**src/rtl/divide_pkg.sv**
```systemverilog
// Shared core package: state encoding for the divide unit and constants used
// by the neighbouring multiply unit.
package divide_pkg;

    typedef enum logic [1:0] {
        IDLE = 2'd0,
        RUN  = 2'd1,
        FIX  = 2'd2
    } div_state_e;

    localparam int MUL_W      = 32;
    localparam int MUL_STAGES = 3;
    localparam int MUL_PROD_W = 2 * MUL_W;

endpackage : divide_pkg

```
**src/rtl/divide.sv**
```systemverilog
// Iterative restoring divider, signed or unsigned, fixed W+2 cycle latency
// from accepted stb to the ack pulse.
module divide
    import divide_pkg::*;
#(
    parameter int W = 32
) (
    input  logic         clk,
    input  logic         rst_n,
    input  logic [W-1:0] a,
    input  logic [W-1:0] b,
    input  logic         is_signed,
    input  logic         stb,
    output logic [W-1:0] q,
    output logic [W-1:0] r,
    output logic         ack
);

    localparam int CTR_W = $clog2(W);

    div_state_e         state_q, state_d;
    logic [CTR_W-1:0]   cnt_q, cnt_d;
    logic [W-1:0]       q_q, q_d;
    logic [W-1:0]       r_q, r_d;
    logic               ack_q, ack_d;

    logic [W-1:0]       b_q, b_d;
    logic               sgn_q, sgn_d;
    logic               a_neg_q, a_neg_d;
    logic [W-1:0]       dvd_q, dvd_d;
    logic [W-1:0]       rem_q, rem_d;

    logic               load_s, step_s, fix_s;
    logic               a_in_neg_s;
    logic [W-1:0]       a_in_mag_s;
    logic               b_neg_s;
    logic [W:0]         b_ext_s, b_mag_s;
    logic [W:0]         trial_s;
    logic               ge_s;
    logic [W-1:0]       q_fix_s, r_fix_s;

    // Dividend magnitude at capture; W-bit unsigned negation of the most
    // negative value yields exactly 2^(W-1), so no extra bit is needed here.
    always_comb begin
        a_in_neg_s = is_signed & a[W-1];
        if (a_in_neg_s) begin
            a_in_mag_s = ~a + W'(1);
        end else begin
            a_in_mag_s = a;
        end
    end

    // Divisor magnitude and one restoring step, all in W+1 bits.
    always_comb begin
        b_neg_s = sgn_q & b_q[W-1];
        b_ext_s = {b_neg_s, b_q};
        if (b_neg_s) begin
            b_mag_s = ~b_ext_s + (W+1)'(1);
        end else begin
            b_mag_s = b_ext_s;
        end
        trial_s = {rem_q, dvd_q[W-1]};
        ge_s    = (trial_s >= b_mag_s);
    end

    // Sign correction of the final magnitudes; b == 0 forces an all-ones quotient.
    always_comb begin
        if (b_q == {W{1'b0}}) begin
            q_fix_s = {W{1'b1}};
        end else if (a_neg_q ^ b_neg_s) begin
            q_fix_s = ~dvd_q + W'(1);
        end else begin
            q_fix_s = dvd_q;
        end
        if (a_neg_q) begin
            r_fix_s = ~rem_q + W'(1);
        end else begin
            r_fix_s = rem_q;
        end
    end

    // FSM state register.
    always_ff @(posedge clk or negedge rst_n) begin
        if (!rst_n) begin
            state_q <= IDLE;
        end else begin
            state_q <= state_d;
        end
    end

    // FSM next-state logic.
    always_comb begin
        state_d = state_q;
        case (state_q)
            IDLE: begin
                if (stb) begin
                    state_d = RUN;
                end else begin
                    state_d = IDLE;
                end
            end
            RUN: begin
                if (cnt_q == {CTR_W{1'b0}}) begin
                    state_d = FIX;
                end else begin
                    state_d = RUN;
                end
            end
            FIX:     state_d = IDLE;
            default: state_d = IDLE;
        endcase
    end

    // FSM control outputs.
    always_comb begin
        load_s = 1'b0;
        step_s = 1'b0;
        fix_s  = 1'b0;
        case (state_q)
            IDLE:    load_s = stb;
            RUN:     step_s = 1'b1;
            FIX:     fix_s  = 1'b1;
            default: begin
                load_s = 1'b0;
                step_s = 1'b0;
                fix_s  = 1'b0;
            end
        endcase
    end

    // Next values for the counter and the result registers.
    always_comb begin
        cnt_d = cnt_q;
        q_d   = q_q;
        r_d   = r_q;
        ack_d = fix_s;
        if (load_s) begin
            cnt_d = CTR_W'(W - 1);
        end else if (step_s && (cnt_q != {CTR_W{1'b0}})) begin
            cnt_d = cnt_q - CTR_W'(1);
        end else begin
            cnt_d = cnt_q;
        end
        if (fix_s) begin
            q_d = q_fix_s;
            r_d = r_fix_s;
        end else begin
            q_d = q_q;
            r_d = r_q;
        end
    end

    // Next values for operand capture and the shifting datapath.
    always_comb begin
        b_d     = b_q;
        sgn_d   = sgn_q;
        a_neg_d = a_neg_q;
        dvd_d   = dvd_q;
        rem_d   = rem_q;
        if (load_s) begin
            b_d     = b;
            sgn_d   = is_signed;
            a_neg_d = a_in_neg_s;
            dvd_d   = a_in_mag_s;
            rem_d   = {W{1'b0}};
        end else if (step_s) begin
            dvd_d = {dvd_q[W-2:0], ge_s};
            if (ge_s) begin
                rem_d = trial_s[W-1:0] - b_mag_s[W-1:0];
            end else begin
                rem_d = trial_s[W-1:0];
            end
        end else begin
            dvd_d = dvd_q;
            rem_d = rem_q;
        end
    end

    // Control and result registers, cleared by reset.
    always_ff @(posedge clk or negedge rst_n) begin
        if (!rst_n) begin
            cnt_q <= {CTR_W{1'b0}};
            q_q   <= {W{1'b0}};
            r_q   <= {W{1'b0}};
            ack_q <= 1'b0;
        end else begin
            cnt_q <= cnt_d;
            q_q   <= q_d;
            r_q   <= r_d;
            ack_q <= ack_d;
        end
    end

    // Operand and partial-remainder registers are don't-care in IDLE, so no reset.
    always_ff @(posedge clk) begin
        b_q     <= b_d;
        sgn_q   <= sgn_d;
        a_neg_q <= a_neg_d;
        dvd_q   <= dvd_d;
        rem_q   <= rem_d;
    end

    assign q   = q_q;
    assign r   = r_q;
    assign ack = ack_q;

endmodule : divide

```
**config.mk**
```make
export PLATFORM = ihp-sg13g2
export DESIGN_NAME = divide
export DESIGN_NICKNAME = d
export VERILOG_FILES = /design/src/rtl/divide_pkg.sv /design/src/rtl/divide.sv
export SDC_FILE = /design/constraint.sdc
export NUM_CORES = 1
export LEC_CHECK = 0
export CELL_PAD_IN_SITES_DETAIL_PLACEMENT = 1
export CELL_PAD_IN_SITES_GLOBAL_PLACEMENT = 1
export CORE_AREA = 20 20 249 252
export DETAILED_ROUTE_END_ITERATION = 8
export DIE_AREA = 0 0 269 272
export DONT_BUFFER_PORTS = 1
export PLACE_DENSITY_LB_ADDON = 0.1
export SYNTH_ARGS = -nofsm -noshare
export SYNTH_HDL_FRONTEND = slang
export SYNTH_SLANG_ARGS = --single-unit
export TNS_END_PERCENT = 30
```
**constraint.sdc**
```tcl
create_clock -name clk -period 8.2 [get_ports clk]
set_input_delay 0.82 -clock clk [delete_from_list [all_inputs] [get_ports clk]]
set_output_delay 0.82 -clock clk [all_outputs]
set_load 0.02 [all_outputs]
```
==> key figures, run 1 <==
STA
  – Final Max Tran Viols: 0
  – Final setup violating endpoints: 0
  – Period utilization: 57.9%
  – Post-route worst setup slack: 3.45 ns
  – Fmax: 211 MHz
  – RSZ-0062 raised after global routing: no
  – Final Skew: 0.00993 ns
  – Hold WS: 0.298 ns
  – Final hold vios: 0
  – Period minus WS final: 4.75 ns
  – Max-fanout violation count: 1
  – Least-Margin Pin Slew: 0.561 ns
  – Fin Setup TNS: 0 ns
  – Max transition margin: 77.6%

Floorplan
  – Num ports: 133
  – Core footprint: 51800 um2
  – Row count: 60
  – Initial Util: 44.9%
  – Chip height: 272 um
  – N_taps: 0
  – Die width: 269 um
  – Die area: 73200 um2

Critical path
  – CP Capture Type: flop
  – Slowest stage cell on the critical path: a221oi_1
  – Worst Path Arrival: 4.99 ns
  – Cell family with the largest share of critical-path delay: buffers and inverters
  – Critical Path RT: 8.45 ns
  – Launch point of the critical path: b_q[31]$_DFFE_PP_
  – Most frequent CP cell: buf_1
  – Crit path kind: reg -> reg
  – Worst R2R End: rem_q[5]$_SDFFE_PP0P_
  – Peak per-stage delay on the critical path: 0.51 ns
  – Reg2Reg Depth: 25
  – CP Buf/Inv Count: 11
  – Worst R2R Setup Slack: 3.45 ns
  – CP Launch Type: flop
  – Reg-to-reg startpoint: b_q[31]$_DFFE_PP_
  – Maximum fanout along the worst path: 8

Finish
  – Final core utilization: 47.5%
  – Layout area overhead: 5.92%
  – # diodes: 0
  – Final net count: 1828
  – Fraction of layout cells with a size suffix above 1: 5.20%
  – Most frequent cells in the layout: 193 x o21ai_1, 170 x nand2_1, 170 x dfrbpq_1
  – Commonest non-fill, non-tap cell in the layout: o21ai_1

GRT
  – GRT overflow: 0
  – First-pass GRT wire length: 83300 um
  – Largest net degree at the start of global routing: 73
  – Vias in the first global route: 11700
  – Initial antenna violation count: 0
  – GRT Resource Usage Total: 9.63%

Routing
  – DR WL/cell: 30.5 um
  – Vias: 11300
  – 1st-pass router iterations: 5
  – DRC viols: 0
  – Routed wire length: 53900 um
  – Initial DRC count: 587
  – Vias per std cell: 6.39
  – Final ANT Viol Nets: 0

Status
  – Status: finished, violations left
  – Failing checks: fanout limit

Clock tree
  – CTS Buf Count: 49
  – CTS Hold Bufs: 0
  – Clk slew on worst S/H paths: 0.03 ns
  – H-Tree Depth: 5
  – Post-CTS Resized: 0
  – Clk buf depth: 3
  – Clock sinks: 170
  – Worst-Skew Late Latency: 0.38 ns
  – Post-CTS setup buffers: 0
  – CTS tree: built
  – Clk root buf: buf_8

Place
  – Routability cong.: 0.526
  – DP HPWL: 41800 um
  – Port buffer count: 0
  – DP Worst Slack: 3.46 ns

Worst hold path
  – Worst Hold Class: reg -> reg
  – Hold-critical path endpoint: cnt_q[3]$_DFFE_PN0P_
  – Hold path cells: 2
  – Worst Hold Launch: cnt_q[3]$_DFFE_PN0P_

Synth
  – Post-synth top area share: 35.8%
  – Mapped Area: 23200 um2
  – Syn Inst Count: 1675
  – Syn_area_per_cell: 13.9 um2
  – Synth unique cells: 37
  – Number of synthesized register bits: 170
  – Top cells by area, synth: dfrbpq_1 36%, xnor2_1 7.6%, o21ai_1 7.5%
  – Seq/Total Area, Yosys: 35.8%
  – Yosys warnings: 1
  – Leading area contributor after synthesis: dfrbpq_1

Job
  – Max-cap violations: 0
-- metrics by stage --
stage,instances,cell area [um2]
detailed placement,1709,23100
CTS,1768,24600
global route,1768,24600
finish,1768,24600
floorplan,1772,24000
global placement,1709,23100
-- final cells by class --
type / count / area [um2]
clock buffer: 49 / 1500
inverter: 110 / 599
tie: 98 / 711
multi-input combinational: 1196 / 12400
timing repair buffer: 135 / 980
fill: 3651 / 27200
sequential: 170 / 8330
clock inverter: 10 / 54.4
-- flip-flops by register name, indices dropped and copies added (netlist names) --
register	count
a_neg_q	1
ack	1
b_q	32
cnt_q	5
dvd_q	32
q	32
r	32
rem_q	32
sgn_q	1
state_q	2
-- worst reg2reg max path, delay by kind of cell (launching register included) --
family | cells | stage delay (ns)
buffers and inverters | 11 | 2.34
AO/OA/AOI/OAI | 10 | 1.53
AND/OR/NAND/NOR | 3 | 0.40
flip-flops | 1 | 0.24
XOR/XNOR | 1 | 0.11
-- worst max path at each step --
| stage | end | slack, ns | cells after the start |
|---|---|---|---|
| after floorplan | dvd_q[30]$_DFFE_PP_ | 5.02 | 21 |
| after global placement | rem_q[9]$_SDFFE_PP0P_ | 3.71 | 25 |
| after detailed placement | rem_q[7]$_SDFFE_PP0P_ | 3.46 | 25 |
| after CTS | rem_q[5]$_SDFFE_PP0P_ | 3.39 | 25 |
| after global routing | rem_q[5]$_SDFFE_PP0P_ | 2.99 | 25 |
| final | rem_q[5]$_SDFFE_PP0P_ | 3.45 | 25 |
-- synthesized netlist by cell type, drive strengths merged --
| master | n |
|---|---|
| a21o | 20 |
| a21oi | 121 |
| a221oi | 26 |
| a22oi | 69 |
| and2 | 15 |
| and3 | 9 |
| and4 | 6 |
| buf | 198 |
| dfrbpq | 170 |
| inv | 110 |
| mux2 | 32 |
| nand2 | 192 |
| nand2b | 32 |
| nand3 | 40 |
| nand3b | 16 |
| nand4 | 17 |
| nor2 | 101 |
| nor2b | 15 |
| nor3 | 49 |
| nor4 | 30 |
| o21ai | 193 |
| or2 | 22 |
| or3 | 4 |
| or4 | 7 |
| tiehi | 1 |
| xnor2 | 122 |
| xor2 | 58 |
-- layer usage --
| layer | GRT usage, % | vias up | wire length (um) |
|---|---|---|---|
| Metal3 | 15.2 | 158 | 23900 |
| Metal5 | 0 | - | 0 |
| Metal1 | - | 5838 | - |
| Metal2 | 24.3 | 5300 | 29000 |
| Metal4 | 0.0178 | 0 | 1020 |
-- logic make-up after synthesis --
logic type             count (synthesis)  share of synthesized area (%)
XOR/XNOR                             180                           11.2
flip-flops                           170                           35.8
multiplexers                          32                           2.50
AND/OR/NAND/NOR                      555                           21.5
AO/OA/AOI/OAI                        429                           18.3
buffers and inverters                308                           10.6
other                                  1                         0.0312
Power of run 1 is left out: the tool's default activity adds up to more than one toggle a clock period on the data nets, which glitch-free logic cannot reach.
==> run 2: changes to the inputs <==
- clock period: 8.2 -> 4.4 ns (I/O delays scaled with it)
==> key figures, run 2 (synthesized netlist as in run 1, its figures left out) <==
Status
  – Status: finished, violations left
  – Failing checks: fanout limit

Floorplan
  – Row count: 60 (unchanged)
  – Num ports: 133 (unchanged)
  – Initial Util: 44.9% (unchanged)
  – Die width: 269 um (unchanged)
  – N_taps: 0 (unchanged)
  – Chip height: 272 um (unchanged)
  – Core footprint: 51800 um2 (unchanged)
  – Die area: 73200 um2 (unchanged)

STA
  – Final setup violating endpoints: 0 (unchanged)
  – Final Skew: 0.0215 ns (+0.0116 ns)
  – Final Max Tran Viols: 0 (unchanged)
  – Max transition margin: 80.4% (+2.8 points)
  – Period minus WS final: 3.86 ns (-0.887 ns)
  – Final hold vios: 0 (unchanged)
  – Period utilization: 87.7% (+30 points)
  – RSZ-0062 raised after global routing: no
  – Fmax: 259 MHz (+23%)
  – Least-Margin Pin Slew: 0.491 ns (-0.0707 ns)
  – Max-fanout violation count: 1 (unchanged)
  – Post-route worst setup slack: 0.542 ns (-2.91 ns)
  – Fin Setup TNS: 0 ns (unchanged)

Routing
  – Vias per std cell: 6.28 (-1.6%)
  – DRC viols: 0 (unchanged)
  – 1st-pass router iterations: 4 (-1)
  – WL Metal2: 28500 um (-1.9%)
  – DR WL/cell: 29.9 um (-2.0%)
  – Metal3 Wirelength: 23700 um (-0.88%)
  – Final ANT Viol Nets: 0 (unchanged)
  – Metal4 WL post-DR: 866 um (-15%)
  – Routed wire length: 53000 um (-1.7%)
  – Vias: 11100 (-1.4%)
  – Initial DRC count: 555 (-5.5%)

Clock tree
  – Post-CTS Resized: 0 (unchanged)
  – Clk buf depth: 3 (unchanged)
  – H-Tree Depth: 5 (unchanged)
  – Post-CTS setup buffers: 0 (unchanged)
  – CTS tree: built
  – Clk slew on worst S/H paths: 0.03 ns (about the same)
  – CTS Hold Bufs: 0 (unchanged)
  – Clk root buf: buf_8
  – Clock sinks: 170 (unchanged)
  – Worst-Skew Late Latency: 0.38 ns (about the same)
  – CTS Buf Count: 49 (unchanged)

Critical path
  – Worst R2R End: rem_q[3]$_SDFFE_PP0P_
  – CP Launch Type: flop
  – Reg-to-reg startpoint: sgn_q$_DFFE_PP_
  – Worst Setup EP: rem_q[3]$_SDFFE_PP0P_
  – Worst Path Arrival: 4.10 ns (-0.89 ns)
  – CP Capture Type: flop
  – Critical Path RT: 4.64 ns (-3.81 ns)
  – Crit path kind: reg -> reg
  – Launch point of the critical path: sgn_q$_DFFE_PP_
  – Reg2Reg Depth: 21 (-16%)
  – Maximum fanout along the worst path: 8 (unchanged)
  – Worst R2R Setup Slack: 0.54 ns (-2.91 ns)

Place
  – Port buffer count: 0 (unchanged)
  – DP Worst Slack: 0.569 ns (-2.89 ns)
  – DP HPWL: 41500 um (-0.58%)
  – Routability cong.: 0.525 (about the same)

Finish
  – Most frequent cells in the layout: 193 x o21ai_1, 170 x nand2_1, 170 x dfrbpq_1
  – Commonest non-fill, non-tap cell in the layout: o21ai_1
  – Sequential cell area: 8330 um2 (unchanged)
  – Final net count: 1833 (+0.27%)
  – # diodes: 0 (unchanged)
  – Area of the multi-input gates: 12400 um2 (unchanged)
  – Layout area overhead: 6.10%
  – Final core utilization: 47.6% (+0.081 points)
  – # fillers: 3672 (+0.58%)
  – Fraction of layout cells with a size suffix above 1: 5.36% (+0.15 points)

Job
  – Max-cap violations: 0 (unchanged)

GRT
  – GRT Resource Usage Total: 9.50% (-0.13 points)
  – First-pass GRT wire length: 82300 um (-1.2%)
  – Vias in the first global route: 11800 (+0.35%)
  – Largest net degree at the start of global routing: 73 (unchanged)
  – Initial antenna violation count: 0 (unchanged)
  – GRT overflow: 0 (unchanged)

Worst hold path
  – Worst Hold Class: in -> async
[run 2: per-stage QoR]
stage	hold WS [ns]	instance area, um2	std cells
finish	0.155	24700	1773
global route	0.0783	24700	1773
CTS	0.130	24700	1773
detailed placement	0.272	23100	1714
global placement	0.264	23100	1714
floorplan	0.254	24000	1772
[run 2: final cells by class]
cell class,instances,share of cell area (%)
multi-input cells,1196,50.5
flip-flops and latches,170,33.8
clock buffers,49,6.10
repair buffers,140,4.14
tie cells,98,2.88
inverters,110,2.43
clock inverters,10,0.221
[run 2: metal layers]
metal   vias up  global-route usage [%]  part of all wire, %
Metal1     5841                       -                    -
Metal2     5182                    23.6                   54
Metal3      120                    15.2                   45
Metal4        0                  0.0714                  1.6
Metal5        -                       0                    0
[run 2: worst min-delay path by stage]
| stage | endpoint | slack (ns) | from |
|---|---|---|---|
| floorplan | state_q[1]$_DFF_PN0_ | 0.25 | cnt_q[4]$_DFFE_PN0P_ |
| global placement | state_q[1]$_DFF_PN0_ | 0.26 | cnt_q[4]$_DFFE_PN0P_ |
| detailed placement | state_q[1]$_DFF_PN0_ | 0.27 | cnt_q[4]$_DFFE_PN0P_ |
| CTS | b_q[5]$_DFFE_PP_ | 0.13 | b[5] |
| global route | b_q[4]$_DFFE_PP_ | 0.08 | b[4] |
| finish | q[13]$_DFFE_PN0P_ | 0.16 | rst_n |
[run 2: critical path, cell delays in order, from the launching register on]
cell and delay (ns):
dfrbpq_1 0.23, and2_1 0.20, buf_1 0.20, buf_2 0.17, buf_2 0.14, buf_1 0.18, o21ai_1 0.15, a221oi_1 0.18
or2_1 0.13, nor3_1 0.05, a221oi_1 0.41, a21oi_2 0.16, or4_1 0.25, a21o_2 0.17, a21o_1 0.12, a22oi_1 0.13
a221oi_1 0.21, buf_2 0.17, buf_1 0.18, nand3_1 0.10, xor2_1 0.12, o21ai_1 0.06
Power of run 2 is left out for the same reason.
==> run 3: changes to the inputs <==
- CORE_AREA: 20 20 249 252 -> 18 18 247 250
- DIE_AREA: 0 0 269 272 -> 0 0 265 268
==> key figures, run 3 (synthesized netlist as in run 1, its figures left out) <==
Critical path
  – Launch point of the critical path: b_q[4]$_DFFE_PP_
  – Peak per-stage delay on the critical path: 0.36 ns (-0.05 ns)
  – Most frequent CP cell: a221oi_1
  – CP Capture Type: flop
  – Reg-to-reg startpoint: b_q[4]$_DFFE_PP_
  – Slowest stage cell on the critical path: a221oi_1
  – CP Buf/Inv Count: 4 (-2)
  – CP Launch Type: flop
  – Critical path cell sequence: nor2_1, nand3_1, buf_1, nor3_2, buf_1, nor2_1, o21ai_1, a221oi_1, a21o_1, a221oi_1, or4_1, a21o_2, a21o_1, a22oi_1, a221oi_1, buf_2, buf_2, nand3_1, xor2_1, o21ai_1
  – Cell family with the largest share of critical-path delay: compound AO/OA/AOI/OAI gates
  – Worst R2R Setup Slack: 0.53 ns (-0.02 ns)
  – Worst R2R End: rem_q[14]$_SDFFE_PP0P_
  – Reg2Reg Depth: 20 (-4.8%)
  – Crit path kind: reg -> reg
  – Maximum fanout along the worst path: 8 (unchanged)
  – Worst Path Arrival: 4.12 ns (+0.02 ns)
  – Critical Path RT: 4.65 ns (about the same)

Clock tree
  – Clock sinks: 170 (unchanged)
  – Clk root buf: buf_8
  – Clk buf depth: 3 (unchanged)
  – Post-CTS Resized: 0 (unchanged)
  – Worst-Skew Late Latency: 0.39 ns (about the same)
  – H-Tree Depth: 5 (unchanged)
  – CTS Buf Count: 49 (unchanged)
  – CTS Hold Bufs: 0 (unchanged)
  – Post-CTS setup buffers: 0 (unchanged)
  – Clk slew on worst S/H paths: 0.03 ns (about the same)
  – CTS tree: built

Place
  – Routability cong.: 0.509 (-3.1%)
  – DP HPWL: 41100 um (-1.1%)
  – Placed Cells: 1715 (+0.058%)
  – Port buffer count: 0 (unchanged)

Routing
  – DRC viols: 0 (unchanged)
  – Routed wire length: 52400 um (-1.2%)
  – 1st-pass router iterations: 4 (unchanged)
  – Initial DRC count: 586 (+5.6%)
  – Final ANT Viol Nets: 0 (unchanged)
  – DR WL/cell: 29.5 um (-1.2%)
  – Vias: 11200 (+0.90%)
  – Vias per std cell: 6.34 (+0.84%)

GRT
  – Vias in the first global route: 11900 (+1.1%)
  – Initial antenna violation count: 0 (unchanged)
  – Largest net degree at the start of global routing: 73 (unchanged)
  – GRT Resource Usage Total: 9.69% (+0.19 points)
  – First-pass GRT wire length: 81900 um (-0.46%)
  – GRT overflow: 0 (unchanged)

Status
  – Status: finished, violations left
  – Failing checks: fanout limit

Finish
  – Cell Count, Final, Fillers Out: 1774 (+0.056%)
  – Final net count: 1834 (+0.055%)
  – Commonest non-fill, non-tap cell in the layout: o21ai_1
  – # diodes: 0 (unchanged)
  – Fraction of layout cells with a size suffix above 1: 5.36% (about the same)
  – Layout area overhead: 6.13% (about the same)
  – Most frequent cells in the layout: 193 x o21ai_1, 170 x nand2_1, 170 x dfrbpq_1
  – # fillers: 3752 (+2.2%)

Job
  – Max-cap violations: 0 (unchanged)

STA
  – Least-Margin Pin Slew: 0.512 ns (+0.0213 ns)
  – Final Skew: 0.0172 ns (-0.00426 ns)
  – Final setup violating endpoints: 0 (unchanged)
  – Final hold vios: 0 (unchanged)
  – Final Max Tran Viols: 0 (unchanged)
  – Fmax: 258 MHz (-0.40%)
  – Period utilization: 88.0% (+0.35 points)
  – Max-fanout violation count: 1 (unchanged)
  – RSZ-0062 raised after global routing: no
  – Period minus WS final: 3.87 ns (+0.0154 ns)
  – Max transition margin: 79.6% (-0.85 points)
  – Fin Setup TNS: 0 ns (unchanged)

Floorplan
  – Row count: 61 (+1.7%)
  – Num ports: 133 (unchanged)
  – N_taps: 0 (unchanged)
  – Initial Util: 44.1% (-0.74 points)
  – Chip height: 268 um (-1.5%)
  – Die width: 265 um (-1.5%)
  – Core footprint: 52700 um2 (+1.7%)
  – Die area: 71000 um2 (-2.9%)

Worst hold path
  – Worst Hold Class: in -> async
[run 3: cell types whose count changed in the layout (fill, tap and decap cells not counted), sizes merged]
| cell | delta |
|---|---|
| buf | +1 |
[run 3: area by class of cell]
cell class	instances	area, um2	area share [%]
Multi-Input combinational cell	1196	12400	50.4
Sequential cell	170	8330	33.8
Clock buffer	49	1500	6.10
Timing Repair Buffer	141	1030	4.17
Tie cell	98	711	2.88
Inverter	110	599	2.43
Clock inverter	10	54.4	0.221
[run 3: worst max path at each step]
stage	endpoint	depth (start not counted)
after global placement	rem_q[14]$_SDFFE_PP0P_	20
final	rem_q[14]$_SDFFE_PP0P_	20
after floorplan	rem_q[21]$_SDFFE_PP0P_	22
after global routing	rem_q[14]$_SDFFE_PP0P_	20
after CTS	rem_q[14]$_SDFFE_PP0P_	20
after detailed placement	rem_q[14]$_SDFFE_PP0P_	20
[run 3: metal layers]
layer   vias up  wire length (um)  track usage [%]  part of all wire [%]
Metal3      128             23400             15.7                    45
Metal1     5845                 -                -                     -
Metal4        0               837                0                   1.6
Metal5        -                 0                0                     0
Metal2     5270             28200             23.8                    54
[run 3: through the flow]
stage | worst slack (ns) | utilization [%] | hold slack, ns | instance area (um2)
floorplan | 1.56 | - | 0.254 | 24000
global route | 0.125 | 46.8 | 0.106 | 24700
detailed placement | 0.530 | 43.9 | 0.281 | 23100
CTS | 0.505 | 46.8 | 0.131 | 24700
global placement | 0.650 | 43.9 | 0.269 | 23100
finish | 0.526 | 46.8 | 0.159 | 24700
Power of run 3 is left out for the same reason.
